### src/rtl/branch_resolve_bht.sv
// Branch resolve unit with a direct-mapped table of 2-bit saturating counters.
// Fetch reads a prediction, execute resolves the branch, trains the table and flags mispredicts.
module branch_resolve_bht #(
    parameter int PC_W  = 32,
    parameter int IDX_W = 6
) (
    input  logic            clk,
    input  logic            rst,
    input  logic [PC_W-1:0] f_pc,
    output logic            f_pred_taken,
    input  logic            x_valid,
    input  logic [PC_W-1:0] x_pc,
    input  logic [2:0]      x_funct3,
    input  logic            x_pred_taken,
    input  logic [PC_W-1:0] x_target,
    output logic            BrUn,
    input  logic            BrEq,
    input  logic            BrLt,
    output logic            x_taken,
    output logic            redirect,
    output logic [PC_W-1:0] redirect_pc,
    output logic [31:0]     br_count,
    output logic [31:0]     mispred_count
);
    localparam int ENTRIES = 2 ** IDX_W;

    logic [1:0]       ctr [ENTRIES];
    logic [IDX_W-1:0] f_idx;
    logic [IDX_W-1:0] x_idx;
    logic             legal;
    logic             outcome;
    logic             accept;
    logic             mispredict;
    logic [PC_W-1:0]  fix_pc;
    logic             unused_pc_bits;

    assign f_idx          = f_pc[IDX_W+1:2];
    assign x_idx          = x_pc[IDX_W+1:2];
    assign unused_pc_bits = ^{f_pc[PC_W-1:IDX_W+2], f_pc[1:0]};

    // Read without bypass: an update in this cycle only shows up next cycle.
    assign f_pred_taken = ctr[f_idx][1];
    assign BrUn         = x_funct3[1];

    always_comb begin
        outcome = 1'b0;
        legal   = 1'b1;
        case (x_funct3)
            3'b000:  outcome = BrEq;
            3'b001:  outcome = ~BrEq;
            3'b100:  outcome = BrLt;
            3'b101:  outcome = ~BrLt;
            3'b110:  outcome = BrLt;
            3'b111:  outcome = ~BrLt;
            default: legal   = 1'b0;
        endcase
    end

    // Anything in execute during the redirect cycle is on the wrong path.
    assign accept     = x_valid & legal & ~redirect;
    assign x_taken    = accept & outcome;
    assign mispredict = accept & (x_taken != x_pred_taken);
    assign fix_pc     = x_taken ? x_target : x_pc + PC_W'(4);

    always_ff @(posedge clk) begin
        if (rst) begin
            for (int i = 0; i < ENTRIES; i++) begin
                ctr[i] <= 2'b01;
            end
            redirect      <= 1'b0;
            redirect_pc   <= '0;
            br_count      <= '0;
            mispred_count <= '0;
        end else begin
            redirect <= mispredict;
            if (accept) begin
                br_count <= br_count + 32'd1;
                if (x_taken) begin
                    if (ctr[x_idx] != 2'b11) begin
                        ctr[x_idx] <= ctr[x_idx] + 2'd1;
                    end
                end else if (ctr[x_idx] != 2'b00) begin
                    ctr[x_idx] <= ctr[x_idx] - 2'd1;
                end
            end
            if (mispredict) begin
                mispred_count <= mispred_count + 32'd1;
                redirect_pc   <= fix_pc;
            end
        end
    end
endmodule
### config.mk
export PLATFORM = asap7
export DESIGN_NAME = branch_resolve_bht
export DESIGN_NICKNAME = d
export VERILOG_FILES = /design/src/rtl/branch_resolve_bht.sv
export SDC_FILE = /design/constraint.sdc
export NUM_CORES = 1
export LEC_CHECK = 0
export ABC_AREA = 1
export CORE_MARGIN = 1.2
export CORE_UTILIZATION = 35
export CORNER = BC
export CTS_CLUSTER_SIZE = 8
export DETAILED_ROUTE_END_ITERATION = 16
export DONT_BUFFER_PORTS = 1
export SLEW_MARGIN = 40
export SYNTH_ARGS = -nofsm -noshare
export SYNTH_HDL_FRONTEND = slang
export SYNTH_SLANG_ARGS = --single-unit
### constraint.sdc
# times in ps, capacitances in fF
create_clock -name clk -period 500 [get_ports clk]
set_input_delay 125 -clock clk [delete_from_list [all_inputs] [get_ports clk]]
set_output_delay 125 -clock clk [all_outputs]
set_load 5 [all_outputs]
Yosys cells after proc, flatten, opt, wreduce, memory -nomap -nowiden --
Memories as Yosys holds them, arrays and structs flattened. Cells that the tools add are included.
Word-level totals: memories kept 1, memory bits (writable) 128, register bits after elaboration 97
Memories:
- ctr | words 64, bits a word 2, read ports 2, clocked after memory_dff 0, write ports 64, line 27 | logic [1:0] ctr [ENTRIES];
Cells by class: add/subtract/negate cells 5, equal/unequal tests 7, reduce and logical (&&, ||, !) cells 6, mux-type cells 19, bitwise operators 8
Operators by type and width (number):
- 32-bit by 1-bit adder with 32-bit output, second input constant | 2
- 32-bit by 3-bit adder with 32-bit output, second input constant | 1
- 32-bit 2-to-1 mux | 1
- 1-bit 2-to-1 mux | 14
- 3-bit equality test, second input constant | 4
- 6-bit 2-to-1 mux | 1
- 2-bit OR reduction | 3
- 6-bit OR reduction | 1
- 1-bit AND | 4
- 2-bit 2-to-1 mux | 2
- 1-bit case mux with 4 select lines | 1
- 3-bit by 1-bit equality test with 1-bit output, second input constant | 1
- 3-bit logical NOT | 1
- 1-bit inverter | 3
- 2-bit by 1-bit adder with 2-bit output, second input constant | 1
- 2-bit inequality test, second input constant | 1
- 2-bit nonzero test | 1
- 2-bit by 1-bit subtractor with 2-bit output, second input constant | 1
- 1-bit inequality test | 1
- 1-bit bitwise OR | 1

Logic depth before layout (Yosys ltp) --
depth in word-level cells 13, depth in mapped cells 19

Worst setup path after synthesis --
OpenSTA, ideal clock, no wires.
kind input to output, start in f_pc[2], end out f_pred_taken, setup slack 95.2 ps, data required time 375.0 ps, path buffers 2, arrival 279.8 ps, stages on the path 10, cell sequence BUFx2 BUFx2 NOR2x1 AO21x1 AO21x1 OA21x2 OA21x2 OAI21x1 AO21x1 NAND2x1
Between the ends: longest elaborated chain between the ends 1
Ends and longest elaborated chain:
- from (decl) | line 9 | input logic [PC_W-1:0] f_pc,
- memory read 64 x 2 bit
- to (decl) | line 10 | output logic f_pred_taken,
Every way passes these cells.

==> metrics.cfg <==
[logic_synthesis]
synthArstFlopShare=0
synth_ff_type=DFFHQNx1
yosys_register_bits=225
synth_cell_types=33
synth.cell_area_um2=254
ys_seq_area_frac=0.259
synth_fp_nets=2371
synth_fa_ha_area_frac=0
synth_compound_area_frac=0.268
avgSynthCellArea_um2=0.112
synth_xor_area_frac=0.00822
netlist_instances=2266
synth_comb_area_leader=simple AND/OR/NAND/NOR gates
synth_simple_gate_area_frac=0.360
yosys_warnings=1

[route]
ant_nets=0
viasPerCell=7.58
wl_per_cell_um=2.63
drtIter0Drc=325
vias=18700
drc=0
wirelength_um=6470
drt_first_pass_iters=4

[sta]
period_share=0.986
setup_viol=0
grt_setup_unrepaired=false
layout_setup_ws_ps=6.95
slew_headroom=0.425
tightest_slew_ps=184
hold_viol=0
fmax_ghz=2.03
finalSetupTns_ps=0
fin_crit_ps=493
maxSlewViolCount=0
fin_worst_skew_ps=6.10

[setup_path]
crit_chain=INVx4 -> BUFx24 -> NAND2x1 -> AOI21x1 -> INVx1 -> AOI21x1 -> OAI21x1 -> NAND2x1 -> NOR2x1 -> NAND2x1 -> OAI21x1 -> NAND2x2 -> BUFx6f -> NAND2x1 -> NOR2x1 -> AOI21x1
criticalPathCategory=in -> reg
critPathCaptureType=flip-flop
r2r_cells=13
r2r_start=redirect
r2r_slack_ps=114
cp_max_fo=108
crit_path_frequent_cell=NAND2x1
r2r_end=ctr[26][0]
cp.required_ps=552
slowest_delay_ps=38
crit_buf_inv=4
slowest_stage=OAI21x1
crit_family=simple AND/OR/NAND/NOR gates
cp-start-kind=primary input
arrival_ps=545

[finish]
nets=2319
multiInputGateArea_um2=161
drive_gt1_frac=0.162
insertedDiodeCount=0
syn_to_final_growth_pct=4.92
register_area_um2=65.6
n_fill_cell=3510

[floorplan]
fp.dieW_um=29.3
core_um2=717
rows=99
dieArea_um2=860
start_util=0.354
die_height_um=29.3
ios=205

[worst_hold_path]
hp-class=reg -> reg
hold_end=ctr[61][1]
min_from=ctr[61][1]
holdPathStages=1

[power_and_ir_drop]
power.density_nw_per_um2=7310
leakagePower_nw=163
ir_worst_vdd_mv=3.14

[clock_tree]
cts_setup_buffers=0
post_cts_resized=0
cts.path.max_buffers=3
cts_root_buf=BUFx8
clk_transition_reported_paths_ps=8
holdBufCountCts=0
clk_latency_ps=67
cts_sinks=225
htreeDepth=2
cts_buffers=34
tritoncts=built

[outcome]
status=finished, final reports clean

[placement]
dp_slack_ps=37.5
hpwl_um=4500
gp_congestion=0.565
portBuffers=0

[global_route]
grt_pass1_vias=17200
grt_start_max_net_pins=109
grt_overflow=0
grt_pass1_wl_um=9770
track_usage=0.0893

[run]
cap_violations=0

## where the power goes
group / internal, mW / switching [mW]
Clock: 0.594 / 0.326
Combinational: 0.0997 / 0.215
Sequential: 0.703 / 0.00720
Total: 1.40 / 0.549
## layout make-up
type | instances | share of cell area
Multi-Input combinational cell | 1559 | 0.606
Sequential cell | 225 | 0.246
Inverter | 343 | 0.0569
Clock buffer | 36 | 0.0397
Tap cell | 248 | 0.0272
Timing Repair Buffer | 51 | 0.0229
Clock inverter | 2 | 0.000931
## worst max-delay path by stage
stage                     startpoint           end  slack [ps]  cells past startpoint
after floorplan              f_pc[2]  f_pred_taken          95                     10
after global placement       x_pc[2]    ctr[36][1]          36                     16
after CTS                    f_pc[2]  f_pred_taken          52                     10
after detailed placement     x_pc[2]    ctr[36][1]          38                     16
final                        x_pc[2]    ctr[26][0]           7                     16
after global routing         x_pc[2]    ctr[26][0]          24                     15
## stage by stage
step            util  hold WS, ps  total power, mW  std cells  instance area [um2]
6_report       0.371         35.2             1.95       2464                  266
5_1_grt        0.371         36.4             2.00       2464                  266
4_1_cts        0.371         35.2             1.95       2463                  266
3_5_place_dp   0.356         34.9             1.04       2425                  255
3_3_place_gp   0.355         34.8             1.03       2424                  255
2_1_floorplan      -         34.0             1.03       2266                  254
## layout by cell type, fill, tap and decap left out, types with 31 or more instances in the layout
| master | instances |
|---|---|
| DFFHQNx1 | 225 |
| NAND3x1 | 90 |
| NOR2x1 | 285 |
| AO21x1 | 103 |
| AND3x1 | 127 |
| AOI21x1 | 152 |
| BUFx16f | 31 |
| INVx1 | 337 |
| OAI21x1 | 159 |
| AND2x2 | 134 |
| AOI211x1 | 48 |
| BUFx3 | 36 |
| NAND2x1 | 272 |
| OA21x2 | 100 |
## worst register-to-register path: cells and delay by family (launching register included)
family / cells / stage delay [ps]
buffers and inverters: 4 / 108
AOI/OAI and AO/OA: 2 / 36
DFF: 1 / 39
and+or+nand+nor: 7 / 190
## cell families (layout without fill, tap and decap cells)
group | Yosys count | in the layout
AND/OR/NAND/NOR | 952 | 952
AO/OA/AOI/OAI | 594 | 594
buffers and inverters | 482 | 432
flip-flops | 225 | 225
XOR/XNOR | 13 | 13
## sequential cells by signal, summed over array words and instances, names as in the netlist
| register | count |
|---|---|
| br_count | 32 |
| ctr | 128 |
| redirect_pc | 32 |
| redirect | 1 |
| mispred_count | 32 |
## Yosys cell counts (13+ instances only)
library cell | number | share of area
AO21x1 | 103 | 0.036
OAI21x1 | 159 | 0.073
NAND3x1 | 90 | 0.057
DFFHQNx1 | 225 | 0.26
OA211x2 | 14 | 0.0064
AND4x1 | 19 | 0.0076
AOI211x1 | 48 | 0.033
BUFx2 | 95 | 0.027
NOR2x1 | 285 | 0.098
BUFx3 | 26 | 0.0090
INVx1 | 339 | 0.058
AOI21x1 | 152 | 0.070
AO22x1 | 13 | 0.0067
OA21x2 | 100 | 0.040
AND2x2 | 134 | 0.046
NAND2x1 | 272 | 0.094
AND3x1 | 127 | 0.044
## metal layers
layer | vias to the layer above | routed length [um] | GRT usage | share of wire
M3 | 1104 | 3030 | 0.177 | 0.47
M1 | 7181 | - | - | -
M7 | - | 0 | 0 | 0
M4 | 150 | 849 | 0.0421 | 0.13
M6 | 0 | 0 | 0 | 0
M5 | 0 | 179 | 0.0162 | 0.028
M2 | 10200 | 2420 | 0.201 | 0.37
(Power assumes the default switching activity.)
